[src/rtl/llsc_resv_table_if.sv]
// Request/response bundle for the load-linked / store-conditional reservation table.
// One lane per superscalar memory port; lane 0 is oldest in program order.
interface llsc_resv_table_if #(
    parameter int NUM_PORTS = 2
);
    logic [NUM_PORTS-1:0]       req_valid;
    logic [NUM_PORTS-1:0][1:0]  req_op;
    logic [NUM_PORTS-1:0][63:0] req_addr;
    logic [NUM_PORTS-1:0]       sc_done;
    logic [NUM_PORTS-1:0]       sc_success;

    modport master (
        output req_valid, req_op, req_addr,
        input  sc_done, sc_success
    );

    modport slave (
        input  req_valid, req_op, req_addr,
        output sc_done, sc_success
    );
endinterface

[src/rtl/llsc_resv_table.sv]
// LL/SC reservation table: tracks granule reservations from LDL, resolves STC
// success, ages out stale reservations. Ports resolve in program order each cycle.
module llsc_resv_table #(
    parameter int LLSC_SIZE = 4,
    parameter int NUM_PORTS = 2,
    parameter int ADDR_LSB  = 3,
    parameter int TIMEOUT   = 255
) (
    input  logic                           clock,
    input  logic                           reset,
    input  logic                           flush,
    llsc_resv_table_if.slave               bus,
    output logic [$clog2(LLSC_SIZE+1)-1:0] occupancy,
    output logic                           full
);
    localparam int TW = 64 - ADDR_LSB;
    localparam int AW = $clog2(TIMEOUT + 1);
    localparam int OW = $clog2(LLSC_SIZE + 1);
    localparam logic [AW-1:0] AGE_MAX  = AW'(TIMEOUT);
    localparam logic [OW-1:0] SIZE_CNT = OW'(LLSC_SIZE);

    typedef enum logic [1:0] {
        OP_LD  = 2'b00,
        OP_ST  = 2'b01,
        OP_LDL = 2'b10,
        OP_STC = 2'b11
    } op_e;

    logic [LLSC_SIZE-1:0] valid_q, valid_d;
    logic [LLSC_SIZE-1:0] good_q, good_d;
    logic [TW-1:0]        tag_q [LLSC_SIZE];
    logic [TW-1:0]        tag_d [LLSC_SIZE];
    logic [AW-1:0]        age_q [LLSC_SIZE];
    logic [AW-1:0]        age_d [LLSC_SIZE];
    logic [LLSC_SIZE-1:0] touched;
    logic [NUM_PORTS-1:0] done_d, success_d;
    logic [OW-1:0]        occ_d;

    logic [TW-1:0] req_tag;
    logic          hit, free_found;
    int            hit_idx, free_idx, victim_idx;
    logic [AW-1:0] victim_age;

    // Granule offset bits never take part in the tag compare.
    logic addr_unused;
    assign addr_unused = ^{1'b0, bus.req_addr[0][ADDR_LSB-1:0]};

    // NOTE: every variable gets a default at the top so no path leaves one unassigned,
    // which would otherwise infer a latch.
    always_comb begin
        valid_d    = valid_q;
        good_d     = good_q;
        tag_d      = tag_q;
        age_d      = age_q;
        touched    = '0;
        done_d     = '0;
        success_d  = '0;
        occ_d      = '0;
        req_tag    = '0;
        hit        = 1'b0;
        free_found = 1'b0;
        hit_idx    = 0;
        free_idx   = 0;
        victim_idx = 0;
        victim_age = '0;

        // Reservations that already sat at the age limit are dead before any port looks.
        for (int e = 0; e < LLSC_SIZE; e++) begin
            if (valid_q[e] && age_q[e] == AGE_MAX) valid_d[e] = 1'b0;
        end

        // NOTE: blocking assignments here are deliberate: each port must see the
        // table as already modified by the older ports in the same cycle.
        for (int p = 0; p < NUM_PORTS; p++) begin
            if (bus.req_valid[p]) begin
                req_tag = bus.req_addr[p][63:ADDR_LSB];
                hit     = 1'b0;
                hit_idx = 0;
                for (int e = 0; e < LLSC_SIZE; e++) begin
                    if (!hit && valid_d[e] && tag_d[e] == req_tag) begin
                        hit     = 1'b1;
                        hit_idx = e;
                    end
                end

                case (op_e'(bus.req_op[p]))
                    OP_ST: begin
                        for (int e = 0; e < LLSC_SIZE; e++) begin
                            if (valid_d[e] && tag_d[e] == req_tag) valid_d[e] = 1'b0;
                        end
                    end
                    OP_LDL: begin
                        if (hit) begin
                            good_d[hit_idx]  = 1'b1;
                            age_d[hit_idx]   = '0;
                            touched[hit_idx] = 1'b1;
                        end else begin
                            free_found = 1'b0;
                            free_idx   = 0;
                            for (int e = 0; e < LLSC_SIZE; e++) begin
                                if (!free_found && !valid_d[e]) begin
                                    free_found = 1'b1;
                                    free_idx   = e;
                                end
                            end
                            // Oldest entry loses when full; strict compare keeps the lowest index on ties.
                            victim_idx = 0;
                            victim_age = age_d[0];
                            for (int e = 1; e < LLSC_SIZE; e++) begin
                                if (age_d[e] > victim_age) begin
                                    victim_idx = e;
                                    victim_age = age_d[e];
                                end
                            end
                            if (!free_found) free_idx = victim_idx;
                            valid_d[free_idx] = 1'b1;
                            good_d[free_idx]  = 1'b1;
                            tag_d[free_idx]   = req_tag;
                            age_d[free_idx]   = '0;
                            touched[free_idx] = 1'b1;
                        end
                    end
                    OP_STC: begin
                        done_d[p]    = 1'b1;
                        success_d[p] = hit && good_d[hit_idx];
                        if (hit) valid_d[hit_idx] = 1'b0;
                    end
                    default: ;
                endcase
            end
        end

        for (int e = 0; e < LLSC_SIZE; e++) begin
            if (valid_d[e] && !touched[e] && age_d[e] != AGE_MAX) age_d[e] = age_d[e] + AW'(1);
        end

        // A squash wins over everything; STCs still report, but as failures.
        if (flush) begin
            valid_d   = '0;
            good_d    = '0;
            success_d = '0;
        end

        for (int e = 0; e < LLSC_SIZE; e++) begin
            occ_d = occ_d + OW'(valid_d[e]);
        end
    end

    // NOTE: tags and ages are cleared on reset too, so no stale contents are ever observable.
    always_ff @(posedge clock or posedge reset) begin
        if (reset) begin
            valid_q        <= '0;
            good_q         <= '0;
            for (int e = 0; e < LLSC_SIZE; e++) begin
                tag_q[e] <= '0;
                age_q[e] <= '0;
            end
            bus.sc_done    <= '0;
            bus.sc_success <= '0;
            occupancy      <= '0;
            full           <= 1'b0;
        end else begin
            valid_q        <= valid_d;
            good_q         <= good_d;
            tag_q          <= tag_d;
            age_q          <= age_d;
            bus.sc_done    <= done_d;
            bus.sc_success <= success_d;
            occupancy      <= occ_d;
            full           <= (occ_d == SIZE_CNT);
        end
    end
endmodule
[src/flat_wrapper.sv]
// flat-port wrapper written by rule: the top's interface ports become plain ports
module llsc_resv_table_flat 
#(
    parameter int LLSC_SIZE = 4,
    parameter int NUM_PORTS = 2,
    parameter int ADDR_LSB  = 3,
    parameter int TIMEOUT   = 255
)
  (clock, reset, flush, occupancy, full, bus_req_valid, bus_req_op, bus_req_addr, bus_sc_done, bus_sc_success);
  llsc_resv_table_if #(.NUM_PORTS(NUM_PORTS)) bus_i ();
  input  logic clock;
  input  logic reset;
  input  logic flush;
  output logic [$clog2(LLSC_SIZE+1)-1:0] occupancy;
  output logic full;
  input wire logic [$bits(bus_i.req_valid)-1:0] bus_req_valid;
  input wire logic [$bits(bus_i.req_op)-1:0] bus_req_op;
  input wire logic [$bits(bus_i.req_addr)-1:0] bus_req_addr;
  output wire logic [$bits(bus_i.sc_done)-1:0] bus_sc_done;
  output wire logic [$bits(bus_i.sc_success)-1:0] bus_sc_success;
  assign bus_i.req_valid = bus_req_valid;
  assign bus_i.req_op = bus_req_op;
  assign bus_i.req_addr = bus_req_addr;
  assign bus_sc_done = bus_i.sc_done;
  assign bus_sc_success = bus_i.sc_success;
  llsc_resv_table #(.LLSC_SIZE(LLSC_SIZE), .NUM_PORTS(NUM_PORTS), .ADDR_LSB(ADDR_LSB), .TIMEOUT(TIMEOUT)) u_core (.clock(clock), .reset(reset), .flush(flush), .bus(bus_i), .occupancy(occupancy), .full(full));
endmodule
[config.mk]
export PLATFORM = ihp-sg13g2
export DESIGN_NAME = llsc_resv_table_flat
export DESIGN_NICKNAME = d
export VERILOG_FILES = /design/src/rtl/llsc_resv_table_if.sv /design/src/rtl/llsc_resv_table.sv /design/src/flat_wrapper.sv
export SDC_FILE = /design/constraint.sdc
export NUM_CORES = 1
export LEC_CHECK = 0
export BUFFER_PORTS_ARGS = -buffer_cell sg13g2_buf_4
export CAP_MARGIN = 20
export CORE_UTILIZATION = 68
export CTS_BUF_LIST = sg13g2_buf_8
export DETAILED_ROUTE_END_ITERATION = 12
export GPL_TIMING_DRIVEN = 0
export MAX_ROUTING_LAYER = Metal4
export PLACE_DENSITY = 0.92
export RECOVER_POWER = 100
export SKIP_LAST_GASP = 1
export SYNTH_ARGS = -nofsm -noshare
export SYNTH_HDL_FRONTEND = slang
export SYNTH_SLANG_ARGS = --single-unit
[constraint.sdc]
create_clock -name clock -period 14.5 [get_ports clock]
set_clock_uncertainty 0.1 [all_clocks]
set_input_delay 0.725 -clock clock [delete_from_list [all_inputs] [get_ports clock]]
set_output_delay 0.725 -clock clock [all_outputs]
set_load 0.1 [all_outputs]
==> flow_summary.ini, run 1 <==
[run_status]
run_status = completed

[yosys]
synthTopCellsByCount = 379 x sg13g2_mux2_1, 291 x sg13g2_dfrbpq_1, 236 x sg13g2_nor2_1
syn-num-nets = 3118
synth_seq_cells = 291
mappedNetlistArea_um2 = 44800
synthCells = 2981
post-synth-top-area-fraction_pct = 31.8
netlist.top_cell.by_area = sg13g2_dfrbpq_1
seq_area_frac_synth_pct = 31.8
yosysUniqueCellTypes = 39
cells_taking_the_most_area_after_synthesis = sg13g2_dfrbpq_1 32%, sg13g2_mux2_1 15%, sg13g2_xnor2_1 7.1%, sg13g2_xor2_1 6.4%, sg13g2_nor2_1 3.8%
synth_top_flop_cell = sg13g2_dfrbpq_1
ys.warnings.count = 1
postSynthAreaPerCell_um2 = 15.0
post-synth-top-count-cell = sg13g2_mux2_1

[power]
vdd_ir_drop_max_uv = 946
p_leak_uw = 1.43
power.sequential.fraction_pct = 47.4
switching_power_uw = 883
pwr-share-clk_pct = 17.5
combPwrFrac_pct = 35.0
cellInternalPower_uw = 1910
power.share.switching_pct = 31.6
power_density_nw_per_um2 = 59.1

[detailed_routing]
detail_routed_via_count_per_cell = 8.67
metal3_wire_length_mm = 72.8
totalWireLength_mm = 161
remaining_drcs = 0
dr_wl_metal4_mm = 34.4
detail_route.wirelength.metal2_mm = 54.3
dr.pass1.iters = 7
detail_route.iter0.violations = 4895
drtAntennaViolNets = 0
wire_per_inst_um = 49.7
num_vias = 28200

[placement]
pre_cts_slack_ns = 6.08
place_area_um2 = 46600
io_buffers = 27
post-dp-hpwl_mm = 127
place.gp.congestion = 0.936

[sta]
drv_fanout = 0
finalMaxSlewViolations = 0
grt_setup_unrepaired = false
hold_viol = 0
fin_crit_sh_pct = 66.4
post-route-worst-setup-slack_ns = 4.87
tns_ns = 0
final.min_clock_period_ns = 9.63
max-slew-margin-rel_pct = 56.3
setup_viol_count_final = 0
worst-slew-pin-transition_ns = 1.10
max_freq_mhz = 104

[clocking]
cts_num_sinks = 291
clk_pin_slew_worst_paths_ns = 0.03
worstSkewPairLatency_ns = 0.32
cts.repair_timing.setup_buffer_count = 0
cts-resized-gates = 0
clock_tree.buffer_depth = 3
postCtsHoldBufs = 0
cts-root-buf = sg13g2_buf_8
numCtsBuffers = 46
tritoncts_clock_tree = done
cts_max_level = 3

[critical_path]
critPathArrivalTime_ns = 9.72
timing.critical_path.from = u_core.age_q[17]$_DFF_PP0_
r2r_start = u_core.age_q[17]$_DFF_PP0_
crit_slowest_cell = sg13g2_nor4_1
timing_worst_setup_path_type = reg -> reg
crit_path_max_fanout = 8
worst_path_largest_cell_delay_ns = 0.89
critical_path.startpoint_type = flip-flop
critical_path.endpoint_type = flip-flop
worst_path_most_repeated_cell = sg13g2_buf_1
cp_data_required_time_ns = 14.59

[floorplan]
die_area_um2 = 85100
floorplan.die.width_um = 292
tap-cell-count = 0
initial_utilization_pct = 69.1
core-area_um2 = 64900
num_rows = 67
top_level_ports = 145
die_height_um = 292

[cells_and_area]
final_nets = 3385
num-fill-cells = 2777
core_utilization_of_the_finished_layout_pct = 72.8
antenna_cells = 0
multi_input_gate_area_um2 = 26500
post_route_cells_drive_above_1_share_pct = 4.80
flow.area_growth_from_synthesis_pct = 5.35
sequential_cell_area_um2 = 14300
postLayoutCellArea_um2 = 47200

[worst_hold_path]
timing.hold.worst.start = u_core.age_q[31]$_DFF_PP0_
worst_hold_path_type = reg -> reg

[global_route]
gr-total-overflow = 0
grt_max_degree = 9
antenna_violations_before_repair = 0
grt_pass1_vias = 24900
grt_pass1_wl_mm = 222
globalRouteTotalUtil_pct = 33.0

[job]
cap_violations = 0
-- cell type report --
| type | instances | share of cell area [%] |
|---|---|---|
| multi-input cells | 2232 | 56.2 |
| flip-flops and latches | 291 | 30.2 |
| plain buffers | 302 | 5.67 |
| repair buffers | 219 | 3.66 |
| clock buffers | 49 | 2.45 |
| inverters | 156 | 1.81 |
| clock inverters | 3 | 0.0423 |
-- state kept, by name, summed over array words and instances (netlist names) --
name and count:
u_core.tag_q 244, u_core.age_q 32, u_core.valid_q 4, u_core.bus.sc_success 2
u_core.good_q 4, u_core.full 1, u_core.occupancy 2, u_core.bus.sc_done 2
-- power by group through the flow --
| stage | combinational, uW | clock [uW] | sequential [uW] |
|---|---|---|---|
| floorplan | 669 | 0 | 1330 |
| global placement | 866 | 0 | 1350 |
| detailed placement | 918 | 0 | 1330 |
| CTS | 929 | 466 | 1320 |
| global route | 995 | 496 | 1330 |
| finish | 977 | 489 | 1320 |
-- logic make-up (layout without fill, tap and decap cells) --
family                    after synthesis  after routing  share of synthesized area (%)
AOI/OAI and AO/OA                     403            403                           9.01
xor gates and xnor gates              417            417                           13.5
buffers and inverters                 458            729                           8.94
DFF                                   291            291                           31.8
muxes                                 384            384                           15.6
and+or+nand+nor                      1028           1028                           21.2
-- metrics by stage --
stage,std cells,hold slack [ns],total power [uW]
6_report,3252,0.269,2790
5_1_grt,3252,0.281,2820
4_1_cts,3252,0.261,2710
3_5_place_dp,3200,0.252,2250
3_3_place_gp,3008,0.250,2220
2_1_floorplan,2981,0.188,2000
-- path summary, 6_finish.rpt --
kind / to / slack [ns] / cells past startpoint
max: u_core.tag_q[14]$_DFF_PP0_ / 4.87 / 44
min reg2reg: u_core.age_q[31]$_DFF_PP0_ / 0.27 / 3
max in group asynchronous: u_core.tag_q[233]$_DFF_PP0_ / 12.39 / 6
max reg2reg: u_core.tag_q[14]$_DFF_PP0_ / 4.87 / 44
min in group asynchronous: u_core.age_q[21]$_DFF_PP0_ / 1.02 / 3
min: u_core.age_q[31]$_DFF_PP0_ / 0.27 / 3
-- worst max-delay path: cells and delay by family, from the launching register on --
| kind | cells | cell delay [ns] |
|---|---|---|
| compound gates | 8 | 1.08 |
| mux | 3 | 0.76 |
| flops | 1 | 0.17 |
| simple gates | 10 | 2.38 |
| buf+inv | 22 | 4.89 |
| xor+xnor | 1 | 0.11 |
-- routing by layer --
metal	GRT usage (%)	up-vias	part of all wire [%]
Metal3	38.8	4238	45
Metal4	8.03	0	21
Metal2	50.6	12900	34
Metal5	-	-	0
Metal1	-	11100	-
-- cell usage in the layout, fill, tap and decap left out, types with 3 or more instances in the layout --
cell type,count
sg13g2_a221oi_1,38
sg13g2_nor4_2,5
sg13g2_a21oi_1,174
sg13g2_dfrbpq_1,291
sg13g2_nor4_1,149
sg13g2_a21o_1,15
sg13g2_inv_1,156
sg13g2_or4_1,13
sg13g2_a21oi_2,4
sg13g2_a22oi_1,55
sg13g2_nand3b_1,20
sg13g2_dlygate4sd2_1,6
sg13g2_nand2_1,187
sg13g2_buf_2,41
sg13g2_buf_1,427
sg13g2_nand2b_1,66
sg13g2_nor2_1,236
sg13g2_mux2_1,380
sg13g2_and4_1,23
sg13g2_mux2_2,3
sg13g2_or3_1,12
sg13g2_xnor2_1,220
sg13g2_xor2_1,197
sg13g2_and2_1,35
sg13g2_buf_8,60
sg13g2_nor3_1,51
sg13g2_buf_4,32
sg13g2_or2_1,23
sg13g2_nand4_1,94
sg13g2_nand3_1,48
sg13g2_and3_1,16
sg13g2_o21ai_1,116
sg13g2_nor2b_1,45
(Power assumes the default switching activity.)
==> run 2, diff against run 1 <==
--- a/config.mk
+++ b/config.mk
@@ -7,12 +7,12 @@
 export LEC_CHECK = 0
 export BUFFER_PORTS_ARGS = -buffer_cell sg13g2_buf_4
 export CAP_MARGIN = 20
-export CORE_UTILIZATION = 68
+export CORE_UTILIZATION = 58
 export CTS_BUF_LIST = sg13g2_buf_8
 export DETAILED_ROUTE_END_ITERATION = 12
 export GPL_TIMING_DRIVEN = 0
 export MAX_ROUTING_LAYER = Metal4
-export PLACE_DENSITY = 0.92
+export PLACE_DENSITY = 0.83
 export RECOVER_POWER = 100
 export SKIP_LAST_GASP = 1
 export SYNTH_ARGS = -nofsm -noshare
==> constraint.sdc (replaced) <==
create_clock -name clock -period 8.4 [get_ports clock]
set_clock_uncertainty 0.1 [all_clocks]
set_input_delay 0.42 -clock clock [delete_from_list [all_inputs] [get_ports clock]]
set_output_delay 0.42 -clock clock [all_outputs]
set_load 0.1 [all_outputs]
==> flow_summary.ini, run 2 (same netlist as run 1, synthesis figures left out) <==
[critical_path]
timing.critical_path.max_delay_family = buffers and inverters
critical_path.startpoint_type = flip-flop
worst_path_most_repeated_cell = sg13g2_buf_1
crit_slowest_cell = sg13g2_nand4_1
r2r_start = u_core.age_q[26]$_DFF_PP0_
critPathArrivalTime_ns = 8.29
r2r_end = u_core.tag_q[53]$_DFF_PP0_
cp_data_required_time_ns = 8.47
r2r.worst_path.cells = 45
setup_slack_of_the_worst_register_to_register_path_ns = 0.18
worst_path_largest_cell_delay_ns = 0.50
worstPathBufferInverterCount = 21
critical_path.endpoint_type = flip-flop
timing_worst_setup_path_type = reg -> reg
crit_path_max_fanout = 8
timing.critical_path.depth = 45

[cells_and_area]
layout_top_registers = u_core.tag_q (244), u_core.age_q (32)
flow.area_growth_from_synthesis_pct = 5.83
final_nets = 3386
postLayoutCellArea_um2 = 47500
layout.cells.most_common = sg13g2_buf_1
sequential_cell_area_um2 = 14300
post_route_cells_drive_above_1_share_pct = 5.87
largest_reg_flops = 244
highest_count_cells_in_the_layout_ignoring_fill_and_taps = 403 x sg13g2_buf_1, 379 x sg13g2_mux2_1, 291 x sg13g2_dfrbpq_1
multi_input_gate_area_um2 = 26600
antenna_cells = 0
num-fill-cells = 3928
register_bank_with_the_most_flops = u_core.tag_q

[placement]
place.gp.congestion = 0.854
place_area_um2 = 46600
io_buffers = 27
pre_cts_slack_ns = -0.217
post-dp-hpwl_mm = 128

[worst_hold_path]
cell_count_of_the_worst_hold_path = 2
worst_hold_path_type = in -> reg
whs_endpoint = u_core.tag_q[79]$_DFF_PP0_
timing.hold.worst.start = bus_req_addr[85]

[detailed_routing]
remaining_drcs = 0
wire_per_inst_um = 48.6
dr.pass1.iters = 6
detail_route.iter0.violations = 3940
drtAntennaViolNets = 0
totalWireLength_mm = 158
num_vias = 27100
detail_routed_via_count_per_cell = 8.32

[global_route]
grt.metal4_usage_pct = 3.90
globalRouteTotalUtil_pct = 28.2
antenna_violations_before_repair = 0
grt_max_degree = 9
grt_most_used_layer = Metal2
global_route.usage.metal2_pct = 45.1
grt_pass1_vias = 24500
gr-total-overflow = 0
grt_pass1_wl_mm = 219
global_route.usage.metal3_pct = 34.1

[power]
cellInternalPower_uw = 3320
pwr-share-clk_pct = 17.6
power_density_nw_per_um2 = 101
power_uw = 4800
p_leak_uw = 2.10
switching_power_uw = 1480
power.share.switching_pct = 30.8
power.sequential.fraction_pct = 47.6
combPwrFrac_pct = 34.8
vdd_ir_drop_max_uv = 2640

[sta]
worst-slew-pin-transition_ns = 0.564
grt_setup_unrepaired = false
drv_fanout = 0
final.min_clock_period_ns = 8.22
max_freq_mhz = 122
post-route-worst-setup-slack_ns = 0.176
max-slew-margin-rel_pct = 77.5
tns_ns = 0
fin_crit_sh_pct = 97.9
setup_viol_count_final = 0
finalMaxSlewViolations = 0
hold_viol = 0

[floorplan]
core-area_um2 = 76600
top_level_ports = 145
die_area_um2 = 98000
tap-cell-count = 0
die_height_um = 313
initial_utilization_pct = 58.6
floorplan.die.width_um = 313
num_rows = 73

[clocking]
tritoncts_clock_tree = done
worstSkewPairLatency_ns = 0.32
clock_tree.buffer_depth = 3
clk_pin_slew_worst_paths_ns = 0.04
cts_num_sinks = 291
cts-root-buf = sg13g2_buf_8
postCtsHoldBufs = 0
cts_max_level = 3
numCtsBuffers = 46

[job]
cap_violations = 0

[run_status]
run_status = completed
[run 2: repair_timing]
| action | CTS | global route |
|---|---|---|
| endpoints found under the setup margin | 133 | 167 |
| pin swaps | 0 | 2 |
| setup buffers | 0 | 2 |
| hold endpoints to repair | 0 | 0 |
| resized for setup | 1 | 10 |
[run 2: final cells by class]
| type | instances | area share [%] |
|---|---|---|
| clock inverter | 2 | 0.0229 |
| inverter | 156 | 1.80 |
| sequential | 291 | 30.0 |
| multi-input combinational | 2232 | 56.0 |
| clock buffer | 50 | 2.49 |
| buffer | 302 | 5.95 |
| timing repair buffer | 220 | 3.71 |
[run 2: power by group through the flow]
stage	logic, uW	clock network (uW)	registers [uW]
2_1_floorplan	1160	0	2300
3_3_place_gp	1500	0	2340
3_5_place_dp	1570	0	2300
4_1_cts	1580	813	2280
5_1_grt	1730	869	2300
6_report	1670	845	2290
[run 2: per-stage QoR]
step / cells / util (%) / hold slack (ns)
floorplan: 2981 / - / 0.188
global placement: 3008 / 59.1 / 0.241
detailed placement: 3199 / 60.9 / 0.249
CTS: 3251 / 62.5 / 0.187
global route: 3253 / 62.0 / 0.173
finish: 3253 / 62.0 / 0.205
[run 2: worst max path at each step]
| stage | end | startpoint | slack, ns |
|---|---|---|---|
| after CTS | u_core.tag_q[137]$_DFF_PP0_ | u_core.age_q[26]$_DFF_PP0_ | 0.11 |
| after floorplan | u_core.age_q[0]$_DFF_PP0_ | reset | 2.76 |
| final | u_core.tag_q[53]$_DFF_PP0_ | u_core.age_q[26]$_DFF_PP0_ | 0.18 |
| after global placement | u_core.tag_q[114]$_DFF_PP0_ | reset | 0.50 |
| after detailed placement | u_core.tag_q[145]$_DFF_PP0_ | u_core.age_q[26]$_DFF_PP0_ | -0.22 |
| after global routing | u_core.tag_q[55]$_DFF_PP0_ | u_core.age_q[26]$_DFF_PP0_ | 0.03 |
[run 2: layer usage]
metal | up-vias | routed length, um
Metal3 | 3219 | 73300
Metal4 | 0 | 26500
Metal1 | 11000 | -
Metal5 | - | 0
Metal2 | 12800 | 58300
==> run 3, diff against run 2 <==
--- a/config.mk
+++ b/config.mk
@@ -6,7 +6,7 @@
 export NUM_CORES = 1
 export LEC_CHECK = 0
 export BUFFER_PORTS_ARGS = -buffer_cell sg13g2_buf_4
-export CAP_MARGIN = 20
+export CORE_ASPECT_RATIO = 1.4
 export CORE_UTILIZATION = 58
 export CTS_BUF_LIST = sg13g2_buf_8
 export DETAILED_ROUTE_END_ITERATION = 12
==> flow_summary.ini, run 3 (same netlist as run 1, synthesis figures left out) <==
[run_status]
run_status = completed

[critical_path]
cp_data_required_time_ns = 8.48
worst_path_most_repeated_cell = sg13g2_buf_1
r2r_start = u_core.age_q[17]$_DFF_PP0_
setup_slack_of_the_worst_register_to_register_path_ns = 0.24
timing.critical_path.from = u_core.age_q[17]$_DFF_PP0_
critical_path.endpoint_type = flip-flop
r2r.worst_path.cells = 46
timing_worst_setup_path_type = reg -> reg
critPathArrivalTime_ns = 8.24
r2r_end = u_core.tag_q[23]$_DFF_PP0_
cp-endpoint = u_core.tag_q[23]$_DFF_PP0_
critical_path.startpoint_type = flip-flop
crit_slowest_cell = sg13g2_nand4_1
crit_path_max_fanout = 8
worst_path_largest_cell_delay_ns = 0.38

[power]
vdd_ir_drop_max_uv = 2500
power_density_nw_per_um2 = 102
pwr-share-clk_pct = 17.0
power.share.switching_pct = 31.7
switching_power_uw = 1540
p_leak_uw = 2.08
combPwrFrac_pct = 36.0
cellInternalPower_uw = 3320
power.sequential.fraction_pct = 47.0

[sta]
hold_viol = 0
fin_crit_sh_pct = 97.1
setup_viol_count_final = 0
grt_setup_unrepaired = false
max-slew-margin-rel_pct = 59.2
worst-slew-pin-transition_ns = 1.02
drv_fanout = 0
finalMaxSlewViolations = 0
final.min_clock_period_ns = 8.16
max_freq_mhz = 123
post-route-worst-setup-slack_ns = 0.241
final.hold.worst_slack_ns = 0.201

[placement]
place_area_um2 = 46600
dp_cells = 3201
io_buffers = 27
post-dp-hpwl_mm = 136
pre_cts_slack_ns = -0.361
place.gp.congestion = 0.874

[global_route]
globalRouteTotalUtil_pct = 29.1
grt_pass1_vias = 24200
antenna_violations_before_repair = 0
gr-total-overflow = 0
grt_pass1_wl_mm = 221
grt_max_degree = 9

[cells_and_area]
final_cells = 3257
highest_count_cells_in_the_layout_ignoring_fill_and_taps = 404 x sg13g2_buf_1, 379 x sg13g2_mux2_1, 291 x sg13g2_dfrbpq_1
register_bank_with_the_most_flops = u_core.tag_q
layout_top_registers = u_core.tag_q (244), u_core.age_q (32)
final_nets = 3388
flow.area_growth_from_synthesis_pct = 6.02
layout.cells.most_common = sg13g2_buf_1
largest_reg_flops = 244
post_route_cells_drive_above_1_share_pct = 5.87
postLayoutCellArea_um2 = 47500

[clocking]
numCtsBuffers = 46
clock_tree.buffer_depth = 3
cts-root-buf = sg13g2_buf_8
clk_pin_slew_worst_paths_ns = 0.04
cts_num_sinks = 291
tritoncts_clock_tree = done
worstSkewPairLatency_ns = 0.32
cts_max_level = 3
postCtsHoldBufs = 0

[worst_hold_path]
worst_hold_path_type = in -> reg
cell_count_of_the_worst_hold_path = 2

[floorplan]
die_height_um = 364
num_rows = 86
die_area_um2 = 98300
tap-cell-count = 0
top_level_ports = 145
floorplan.die.width_um = 270
initial_utilization_pct = 58.8
core-area_um2 = 76300

[detailed_routing]
drtAntennaViolNets = 0
detail_route.iter0.violations = 3901
dr.pass1.iters = 7
totalWireLength_mm = 163
detail_routed_via_count_per_cell = 8.33
wire_per_inst_um = 50.2
remaining_drcs = 0
num_vias = 27100

[job]
cap_violations = 0
run 3: timing repair:
item,in CTS,in global routing
resized for setup,2,10
setup buffers,0,2
gates cloned,0,0
pin swaps,1,2
hold endpoints to repair,0,0
setup endpoints to repair,108,133
run 3: layout make-up:
class / instances / area (um2)
Fill cell: 3879 / 28800
Multi-Input combinational cell: 2232 / 26600
Sequential cell: 291 / 14300
Buffer: 302 / 2880
Timing Repair Buffer: 222 / 1770
Clock buffer: 49 / 1160
Inverter: 156 / 855
Clock inverter: 4 / 23.6
Antenna cell: 1 / 5.44
run 3: stage by stage:
| stage | total power [uW] | utilization [%] | TNS [ns] |
|---|---|---|---|
| after CTS | 4740 | 62.7 | 0 |
| after global placement | 3910 | 59.3 | 0 |
| after global routing | 4950 | 62.3 | 0 |
| after detailed placement | 3940 | 61.1 | -22.01 |
| final | 4860 | 62.3 | 0 |
| after floorplan | 3450 | - | 0 |
run 3: power by group through the flow:
stage	combinational (uW)	clock [uW]	sequential, uW
after floorplan	1160	0	2300
after global placement	1580	0	2330
after CTS	1660	804	2280
after global routing	1810	856	2290
after detailed placement	1650	0	2290
final	1750	827	2280
run 3: worst min-delay path by stage:
stage | startpoint | endpoint
3_5_place_dp | u_core.good_q[0]$_DFF_PP0_ | u_core.bus.sc_success[0]$_DFF_PP0_
5_1_grt | bus_req_addr[111] | u_core.tag_q[105]$_DFF_PP0_
6_report | bus_req_addr[111] | u_core.tag_q[105]$_DFF_PP0_
4_1_cts | bus_req_addr[111] | u_core.tag_q[105]$_DFF_PP0_
3_3_place_gp | u_core.good_q[0]$_DFF_PP0_ | u_core.bus.sc_success[0]$_DFF_PP0_
2_1_floorplan | u_core.good_q[0]$_DFF_PP0_ | u_core.bus.sc_success[0]$_DFF_PP0_
run 3: critical path: cells and delay by family, from the launching register on:
family                 cells  cell delay, ns
multiplexers               2            0.47
flip-flops                 1            0.17
AND/OR/NAND/NOR           10            1.61
buffers and inverters     24            4.44
XOR/XNOR                   1            0.16
AO/OA/AOI/OAI              9            1.04
run 3: per-layer routing:
metal   routed length, um  GRT usage [%]  vias up
Metal5                  0              -        -
Metal4              40100           12.2        0
Metal3              60200           27.1     3236
Metal2              63100           48.7    12800
Metal1                  -              -    11100
